--- config.mk ---
export PLATFORM = asap7
export DESIGN_NAME = sr_chk_sat_cnt
export DESIGN_NICKNAME = d
export VERILOG_FILES = /design/src/rtl/sr_chk_sat_cnt.sv
export SDC_FILE = /design/constraint.sdc
export NUM_CORES = 1
export LEC_CHECK = 0
export BUFFER_PORTS_ARGS = -buffer_cell BUFx2_ASAP7_75t_R
export CORE_MARGIN = 2
export CORE_UTILIZATION = 37
export CORNER = TC
export CTS_CLUSTER_SIZE = 14
export DETAILED_ROUTE_END_ITERATION = 10
export HOLD_SLACK_MARGIN = 2.0
export PLACE_DENSITY = 0.62
export RECOVER_POWER = 100
export REMOVE_ABC_BUFFERS = 1
export SETUP_SLACK_MARGIN = 5.0
export SLEW_MARGIN = 20
export SYNTH_ARGS = -nofsm -noshare
export SYNTH_HDL_FRONTEND = slang
export SYNTH_SLANG_ARGS = --single-unit
export TNS_END_PERCENT = 50
--- constraint.sdc ---
# times in ps, capacitances in fF
create_clock -name clk -period 208 [get_ports clk]
set_input_delay 0 -clock clk [delete_from_list [all_inputs] [get_ports clk]]
set_output_delay 0 -clock clk [all_outputs]
set_load 5 [all_outputs]
--- src/rtl/sr_chk_sat_cnt.sv ---
// Up-counter with enable; SATURATE=1 holds at all-ones, SATURATE=0 wraps.
module sr_chk_sat_cnt #(
  parameter int W        = 8,
  parameter bit SATURATE = 1'b1
) (
  input  logic         clk,
  input  logic         rst_n,
  input  logic         en,
  output logic [W-1:0] cnt
);

  logic at_max;

  assign at_max = &cnt;

  always_ff @(posedge clk or negedge rst_n) begin
    if (!rst_n) begin
      cnt <= '0;
    end else if (en && !(SATURATE && at_max)) begin
      cnt <= cnt + W'(1);
    end
  end

endmodule

==> results of run 1 <==
## worst register-to-register path, stage by stage (launching register included)
cell and delay (ps):
DFFASRHQNx1 64, OR4x1 62, OA211x2 44, AOI21x1 13
## layout by cell type (no fill, tap or decap)
| cell type | n |
|---|---|
| BUFx2 | 23 |
| INVx2 | 1 |
| OA21x2 | 2 |
| DFFASRHQNx1 | 8 |
| AO21x1 | 2 |
| NOR3x1 | 1 |
| OA31x2 | 3 |
| OR3x1 | 1 |
| NOR2x1 | 3 |
| AOI21x1 | 5 |
| NAND2x1 | 2 |
| OR4x1 | 2 |
| OR2x2 | 3 |
| OR5x1 | 1 |
| OA211x2 | 1 |
| TIEHIx1 | 8 |
| AND2x2 | 2 |
| AND4x1 | 2 |
| INVx1 | 8 |
## layout make-up
class                      count  area share [%]
timing repair buffer          20            15.0
inverter                       9            4.20
sequential                     8            31.2
multi-input combinational     30            34.8
tie                            8            3.60
tap                           30            9.00
clock buffer                   3            2.25
## power by group
part           internal [uW]  switching (uW)  leakage (uW)
combinational           46.6            64.6       0.00574
clock                   14.8            15.1      0.000205
sequential              54.8            5.47       0.00161
total                    116            85.2       0.00755
## per-layer routing
| metal | global-route usage, % | up-vias |
|---|---|---|
| M5 | 1.69 | 0 |
| M4 | 1.19 | 7 |
| M1 | - | 216 |
| M7 | 0 | - |
| M2 | 5.73 | 279 |
| M6 | 0 | 0 |
| M3 | 5.68 | 21 |
## worst paths after layout
path | to | slack [ps] | depth (start not counted)
worst max-delay path | cnt[0]$_DFFE_PN0P_ | 7 | 3
worst min-delay path | cnt[0]$_DFFE_PN0P_ | 4 | 3
worst max register to register | cnt[0]$_DFFE_PN0P_ | 7 | 3
worst min register to register | cnt[7]$_DFFE_PN0P_ | 73 | 2
max in group asynchronous | cnt[0]$_DFFE_PN0P_ | 189 | 4
min in group asynchronous | cnt[4]$_DFFE_PN0P_ | 5 | 4
## stage by stage
stage	power (uW)	setup slack, ps	util, %
final	201	7.10	56.3
after global routing	210	4.48	56.3
after CTS	207	11.7	57.0
after detailed placement	177	10.0	54.4
after global placement	176	10.8	54.4
after floorplan	145	-0.648	-
## logic make-up after synthesis
logic type | share of synthesized area, %
AO/OA/AOI/OAI | 24.9
flip-flops | 43.6
other | 0.629
buffers and inverters | 6.92
AND/OR/NAND/NOR | 23.9
==> flow_summary_export.csv, run 1 <==
group,metric,value,unit
outcome,status,"complete, no violations",
critical_path,path_class,"reg2reg",
critical_path,cp_slowest_cell,"DFFASRHQNx1",
critical_path,cp.arrival,220,ps
critical_path,worstReg2RegStart,"cnt[3]$_DFFE_PN0P_",
layout,final.fill_count,123,
synthesis,ys_ff_latch,8,
layout,top_register,"cnt",
synthesis,ys_seq_area_share,43.6,%
routing,post_drt_wl_per_cell,1.33,um
routing,vias_per_cell,4.84,
place,gp_congestion,0.504,
grt,grt_max_degree,9,
layout,seq_area,3.03,um2
routing,top_layer,"M5",
die,num_rows,15,
cts,post-cts-setup-buffers,0,
die,fp.coreArea,17.3,um2
pwr,vdd_drop_max,3.89,mV
routing,route.m3.wl,71,um
timing,fin_crit_sh,96.6,%
cts,cts_tree,"built",
layout,stdcell_count,108,
layout,drive_gt1_share,44.9,%
worst_hold_path,hp-class,"in2reg",
critical_path,cp.required,227,ps
routing,wl_m2,53,um
timing,worst_hold_slack,3.61,ps
timing,fin_tns_setup,0,ps
synthesis,async_flop_share,100,%
pwr,p_leak,0.00755,uW
worst_hold_path,min-delay-start,"en",
die,dieHeight,8.34,um
routing,drt-total-wl,144,um
cts,clk_pin_slew,16,ps
critical_path,critical-path-max-stage-delay,64,ps
grt,grt_pass1_vias,570,
critical_path,cp-start-kind,"register",
synthesis,synth_warnings,1,
cts,cts_buffers,3,
die,dieArea,69.5,um2
critical_path,crit_start,"cnt[3]$_DFFE_PN0P_",
routing,drc,0,
timing,fin_crit,201,ps
place,place_hpwl,119,um
timing,final_hold_viol_count,0,
layout,layout.nets,83,
timing,fmax,4980,MHz
critical_path,path_max_fanout,5,
pwr,p_per_area,20700,mW/mm2
timing,worst-slew-pin-transition,52.5,ps
layout,largest_reg_flops,8,
critical_path,worstSetupEndpointType,"register",
cts,post_cts_resized,0,
die,fp.dieW,8.34,um
timing,relSlewSlack,83.6,%
synthesis,synth_top_area_share,43.6,%
cts,cts_buffer_depth,2,
timing,drv_slew,0,
critical_path,cp_num_buf_inv,0,
cts,cts_sinks,8,
place,place_area,9.40,um2
layout,reg_top3,"cnt x8",
routing,m4_length,13,um
synthesis,synth_area,6.96,um2
cts,clock_latency,37,ps
die,num_io_pins,11,
synthesis,synth-main-ff-cell,"DFFASRHQNx1",
critical_path,path_cells,"OR4x1 > OA211x2 > AOI21x1",
layout,area_growth,39.8,%
cts,hold_buffers,3,
cts,htree_levels,1,
grt,grt.total_usage,2.92,%
routing,drt_iter0_drc,32,
timing,setup_viol,0,
critical_path,cp_top_family,"flip-flops",
synthesis,synth_top_cells_by_area,"DFFASRHQNx1 (44%), OA31x2 (9.4%), AOI21x1 (8.4%), INVx1 (5.0%), NOR2x1 (3.8%)",
synthesis,synthCells,49,
layout,design_area,9.72,um2
grt,grt_pass1_wl,255,um
timing,clock_skew,1.85,ps
run,max_cap_violations,0,
routing,via_count,523,
cts,cts-root-buf,"BUFx2",
synthesis,synthTopCellsByCount,"DFFASRHQNx1 (8), INVx1 (8), AOI21x1 (5)",
routing,dr.pass1.iters,2,
layout,multiInputGateArea,3.38,um2
routing,drt.antenna.violating_nets,0,
timing,rsz0062_at_grt,"false",
die,initial_core_util,40.3,%
synthesis,avgSynthCellArea,0.142,um2
grt,gr-total-overflow,0,
synthesis,yosys.area.top_type,"DFFASRHQNx1",
synthesis,yosysUniqueCellTypes,20,
layout,num_antenna_cells,0,
place,place_inst,102,
place,portBuffers,10,
No activity file was read; power rests on OpenSTA's default activity.
==> run 2: changes to the inputs <==
--- a/config.mk
+++ b/config.mk
@@ -5,14 +5,15 @@
 export SDC_FILE = /design/constraint.sdc
 export NUM_CORES = 1
 export LEC_CHECK = 0
+export ABC_CLOCK_PERIOD_IN_PS = 208
 export BUFFER_PORTS_ARGS = -buffer_cell BUFx2_ASAP7_75t_R
-export CORE_MARGIN = 2
-export CORE_UTILIZATION = 37
+export CORE_AREA = 2 2 6.1 6.3
 export CORNER = TC
 export CTS_CLUSTER_SIZE = 14
 export DETAILED_ROUTE_END_ITERATION = 10
+export DIE_AREA = 0 0 8.1 8.3
 export HOLD_SLACK_MARGIN = 2.0
-export PLACE_DENSITY = 0.62
+export PLACE_DENSITY = 0.69
 export RECOVER_POWER = 100
 export REMOVE_ABC_BUFFERS = 1
 export SETUP_SLACK_MARGIN = 5.0
==> flow_summary_export.csv, run 2 (synthesized netlist as in run 1, its figures left out) <==
group,metric,value,unit
cts,post_cts_resized,0,
critical_path,path_class,"reg2reg",
cts,post-cts-setup-buffers,0,
cts,cts_tree,"built",
outcome,status,"complete, no violations",
die,dieArea,67.2,um2
routing,drt-total-wl,140,um
cts,clock_latency,37,ps
layout,final.fill_count,99,
layout,largest_reg_flops,8,
die,dieHeight,8.30,um
worst_hold_path,hp-class,"in2reg",
critical_path,worstSetupEndpointType,"register",
cts,cts_buffer_depth,2,
routing,drc,0,
layout,fin_util,60.2,%
cts,cts-root-buf,"BUFx2",
cts,hold_buffers,3,
timing,setup_viol,0,
pwr,vdd_drop_max,3.70,mV
pwr,p_per_area,20800,mW/mm2
timing,clock_skew,2.04,ps
routing,post_drt_wl_per_cell,1.30,um
cts,clk_pin_slew,15,ps
routing,via_count,538,
routing,drt.antenna.violating_nets,0,
layout,top_register,"cnt",
layout,layout.nets,83,
cts,htree_levels,1,
grt,grt_pass1_wl,231,um
pwr,p_leak,0.00758,uW
layout,final_common_cell,"BUFx2",
timing,fmax,5090,MHz
timing,drv_slew,0,
place,gp_congestion,0.501,
critical_path,path_cells,"OR4x2 > OA211x2 > AOI21x1",
place,place_hpwl,111,um
grt,grt_pass1_vias,557,
timing,rsz0062_at_grt,"false",
timing,final_hold_viol_count,0,
place,portBuffers,10,
layout,drive_gt1_share,46.2,%
critical_path,cp_slowest_cell,"DFFASRHQNx1",
cts,cts_buffers,3,
cts,cts_sinks,8,
critical_path,cp.arrival,215,ps
routing,dr.pass1.iters,4,
layout,num_antenna_cells,0,
timing,relSlewSlack,88.2,%
die,fp.coreArea,16.2,um2
critical_path,critical-path-max-stage-delay,64,ps
run,max_cap_violations,0,
timing,fin_crit_sh,94.4,%
timing,fin_crit,196,ps
critical_path,cp.required,227,ps
pwr,power,203,uW
layout,reg_top3,"cnt x8",
timing,worst-slew-pin-transition,37.7,ps
die,num_io_pins,11,
critical_path,path_max_fanout,5,
die,fp.dieW,8.10,um
routing,drt_iter0_drc,26,
die,initial_core_util,43.0,%
grt,grt_max_degree,9,
layout,final_cell_mix,"BUFx2 (23), INVx1 (8), DFFASRHQNx1 (8), TIEHIx1 (8), AOI21x1 (5)",
die,num_rows,15,
layout,area_growth,40.0,%
grt,gr-total-overflow,0,
critical_path,cp-start-kind,"register",
grt,grt.total_usage,2.79,%
routing,vias_per_cell,4.98,
## run 2: power breakdown
part           switching [uW]  internal [uW]  leakage (uW)
registers                6.58           54.9       0.00161
clock network            14.7           14.7      0.000205
logic                    64.1           47.6       0.00577
## run 2: cell type report
class | count | area [um2] | area share, %
Tie cell | 8 | 0.350 | 3.59
Sequential cell | 8 | 3.03 | 31.1
Timing Repair Buffer | 20 | 1.46 | 15.0
Multi-Input combinational cell | 30 | 3.40 | 34.9
Clock buffer | 3 | 0.219 | 2.25
Inverter | 9 | 0.408 | 4.19
Tap cell | 30 | 0.875 | 8.98
## run 2: metal layers
metal  wire length [um]  vias up  global-route usage (%)
M7                    0        -                       0
M6                    0        0                       0
M5                   11        0                    2.43
M4                   15        8                    1.32
M3                   62       23                    5.20
M2                   50      291                    4.90
M1                    -      216                       -
## run 2: stage by stage
| stage | hold slack (ps) | instance area (um2) | TNS, ps | setup slack [ps] | cells |
|---|---|---|---|---|---|
| 3_5_place_dp | 0.608 | 9.40 | 0 | 7.51 | 102 |
| 6_report | 2.71 | 9.74 | 0 | 11.6 | 108 |
| 4_1_cts | 2.80 | 9.84 | 0 | 10.1 | 108 |
| 5_1_grt | 2.61 | 9.74 | 0 | 8.09 | 108 |
| 3_3_place_gp | 0.727 | 9.40 | 0 | 10.6 | 102 |
| 2_1_floorplan | -21.2 | 7.19 | -0.648 | -0.648 | 55 |
## run 2: path summary, 6_finish.rpt
| check | from | cells after the start | endpoint | slack, ps |
|---|---|---|---|---|
| setup / recovery | cnt[3]$_DFFE_PN0P_ | 3 | cnt[0]$_DFFE_PN0P_ | 12 |
| hold / removal | en | 3 | cnt[0]$_DFFE_PN0P_ | 3 |
| setup reg to reg | cnt[3]$_DFFE_PN0P_ | 3 | cnt[0]$_DFFE_PN0P_ | 12 |
| hold reg to reg | cnt[7]$_DFFE_PN0P_ | 2 | cnt[7]$_DFFE_PN0P_ | 73 |
| max in group asynchronous | rst_n | 4 | cnt[2]$_DFFE_PN0P_ | 188 |
| min in group asynchronous | rst_n | 4 | cnt[7]$_DFFE_PN0P_ | 6 |
## run 2: critical path: cells and delay by family, from the launching register on
kind,cells,cell delay [ps]
compound gates,2,53
simple gates,1,61
flops,1,64
==> run 3: changes to the inputs <==
--- a/config.mk
+++ b/config.mk
@@ -13,9 +13,8 @@
 export DETAILED_ROUTE_END_ITERATION = 10
 export DIE_AREA = 0 0 8.1 8.3
 export HOLD_SLACK_MARGIN = 2.0
-export PLACE_DENSITY = 0.69
+export PLACE_DENSITY = 0.77
 export RECOVER_POWER = 100
-export REMOVE_ABC_BUFFERS = 1
 export SETUP_SLACK_MARGIN = 5.0
 export SLEW_MARGIN = 20
 export SYNTH_ARGS = -nofsm -noshare
==> flow_summary_export.csv, run 3 (synthesized netlist as in run 1, its figures left out) <==
group,metric,value,unit
routing,drc,0,
timing,relSlewSlack,87.8,%
timing,fin_tns_setup,0,ps
routing,wl_m2,54,um
routing,drt-total-wl,143,um
critical_path,worstSetupEndpointType,"register",
layout,final_cell_mix,"BUFx2 (24), INVx1 (8), DFFASRHQNx1 (8), TIEHIx1 (8), AOI21x1 (5)",
grt,grt_pass1_vias,520,
critical_path,cp-start-kind,"register",
layout,area_growth,41.1,%
cts,htree_levels,1,
layout,reg_top3,"cnt x8",
cts,cts-root-buf,"BUFx2",
critical_path,cp_slowest_cell,"DFFASRHQNx1",
die,num_io_pins,11,
layout,final.fill_count,100,
timing,clock_skew,1.85,ps
die,num_rows,15,
layout,multiInputGateArea,3.40,um2
place,gp_congestion,0.510,
pwr,p_leak,0.00765,uW
critical_path,r2r_slack,9,ps
routing,m4_length,13,um
die,dieArea,67.2,um2
layout,layout.nets,84,
run,max_cap_violations,0,
routing,drt_iter0_drc,8,
cts,post-cts-setup-buffers,0,
grt,grt_max_degree,9,
cts,cts_sinks,8,
critical_path,path_class,"reg2reg",
layout,num_antenna_cells,0,
timing,fin_crit_sh,95.9,%
routing,drt.antenna.violating_nets,0,
timing,fin_crit,199,ps
grt,grt.total_usage,2.83,%
worst_hold_path,hp-class,"in2async",
grt,gr-total-overflow,0,
layout,largest_reg_flops,8,
cts,cts_tree,"built",
critical_path,path_cells,"OR4x2 > OA211x2 > AOI21x1",
timing,worst_hold_slack,4.22,ps
routing,route.m3.wl,70,um
die,initial_core_util,43.0,%
cts,cts_buffer_depth,2,
timing,drv_slew,0,
outcome,status,"complete, no violations",
grt,grt_pass1_wl,235,um
layout,fin_util,60.6,%
timing,rsz0062_at_grt,"false",
critical_path,cp.required,228,ps
critical_path,cp.arrival,219,ps
routing,dr.pass1.iters,2,
layout,seq_area,3.03,um2
layout,final_common_cell,"BUFx2",
critical_path,critical-path-max-stage-delay,66,ps
cts,cts_buffers,3,
routing,post_drt_wl_per_cell,1.31,um
timing,worst-slew-pin-transition,38.9,ps
pwr,p_per_area,20900,mW/mm2
place,place_hpwl,115,um
layout,drive_gt1_share,46.8,%
layout,top_register,"cnt",
routing,vias_per_cell,4.86,
die,fp.coreArea,16.2,um2
routing,via_count,530,
pwr,vdd_drop_max,3.78,mV
timing,setup_viol,0,
place,portBuffers,10,
die,dieHeight,8.30,um
cts,clock_latency,38,ps
die,fp.dieW,8.10,um
timing,final_hold_viol_count,0,
timing,fmax,5020,MHz
cts,clk_pin_slew,16,ps
critical_path,path_max_fanout,5,
## run 3: cell count changes in the layout (fill, tap and decap cells not counted)
| cell | previous run | this run |
|---|---|---|
| BUFx2 | 23 | 24 |
## run 3: worst max-delay path, delay by kind of cell (launching register included)
kind            cells  cell delay [ps]
compound gates      2               52
flops               1               66
simple gates        1               63
## run 3: worst paths after layout
kind,start,endpoint,depth (start not counted)
setup / recovery,cnt[2]$_DFFE_PN0P_,cnt[0]$_DFFE_PN0P_,3
hold / removal,rst_n,cnt[7]$_DFFE_PN0P_,4
setup reg to reg,cnt[2]$_DFFE_PN0P_,cnt[0]$_DFFE_PN0P_,3
hold reg to reg,cnt[7]$_DFFE_PN0P_,cnt[7]$_DFFE_PN0P_,2
max in group asynchronous,rst_n,cnt[5]$_DFFE_PN0P_,4
min in group clk,en,cnt[1]$_DFFE_PN0P_,4
## run 3: layout make-up
class,count,area share (%)
sequential,8,30.9
clock buffer,3,2.23
inverter,9,4.16
tie,8,3.57
timing repair buffer,21,15.6
multi-input combinational,30,34.6
tap,30,8.92
## run 3: power by group
| part | switching (uW) | internal, uW | total, uW |
|---|---|---|---|
| sequential | 6.63 | 54.8 | 61.5 |
| clock | 15.5 | 14.8 | 30.2 |
| combinational | 64.9 | 48.0 | 113 |
## run 3: repair_timing
action | 4_1_cts | 5_1_grt
hold buffers | 4 | 0
gates resized for setup | 0 | 0
hold endpoints to repair | 10 | 0
setup endpoints to repair | 0 | 0
## run 3: per-layer routing
layer / part of all wire (%) / up-vias / GRT usage (%)
M1: - / 218 / -
M3: 49 / 18 / 5.52
M5: 2.8 / 0 / 1.37
M2: 38 / 286 / 5.11
M7: 0 / - / 0
M4: 9.1 / 8 / 1.92
M6: 0 / 0 / 0
## run 3: through the flow
stage	total power [uW]	instance area, um2	std cells	setup slack, ps
5_1_grt	212	9.81	109	6.28
3_3_place_gp	176	9.40	102	10.9
2_1_floorplan	146	7.26	56	1.26
4_1_cts	208	9.91	109	9.31
6_report	205	9.81	109	8.62
3_5_place_dp	177	9.40	102	6.54
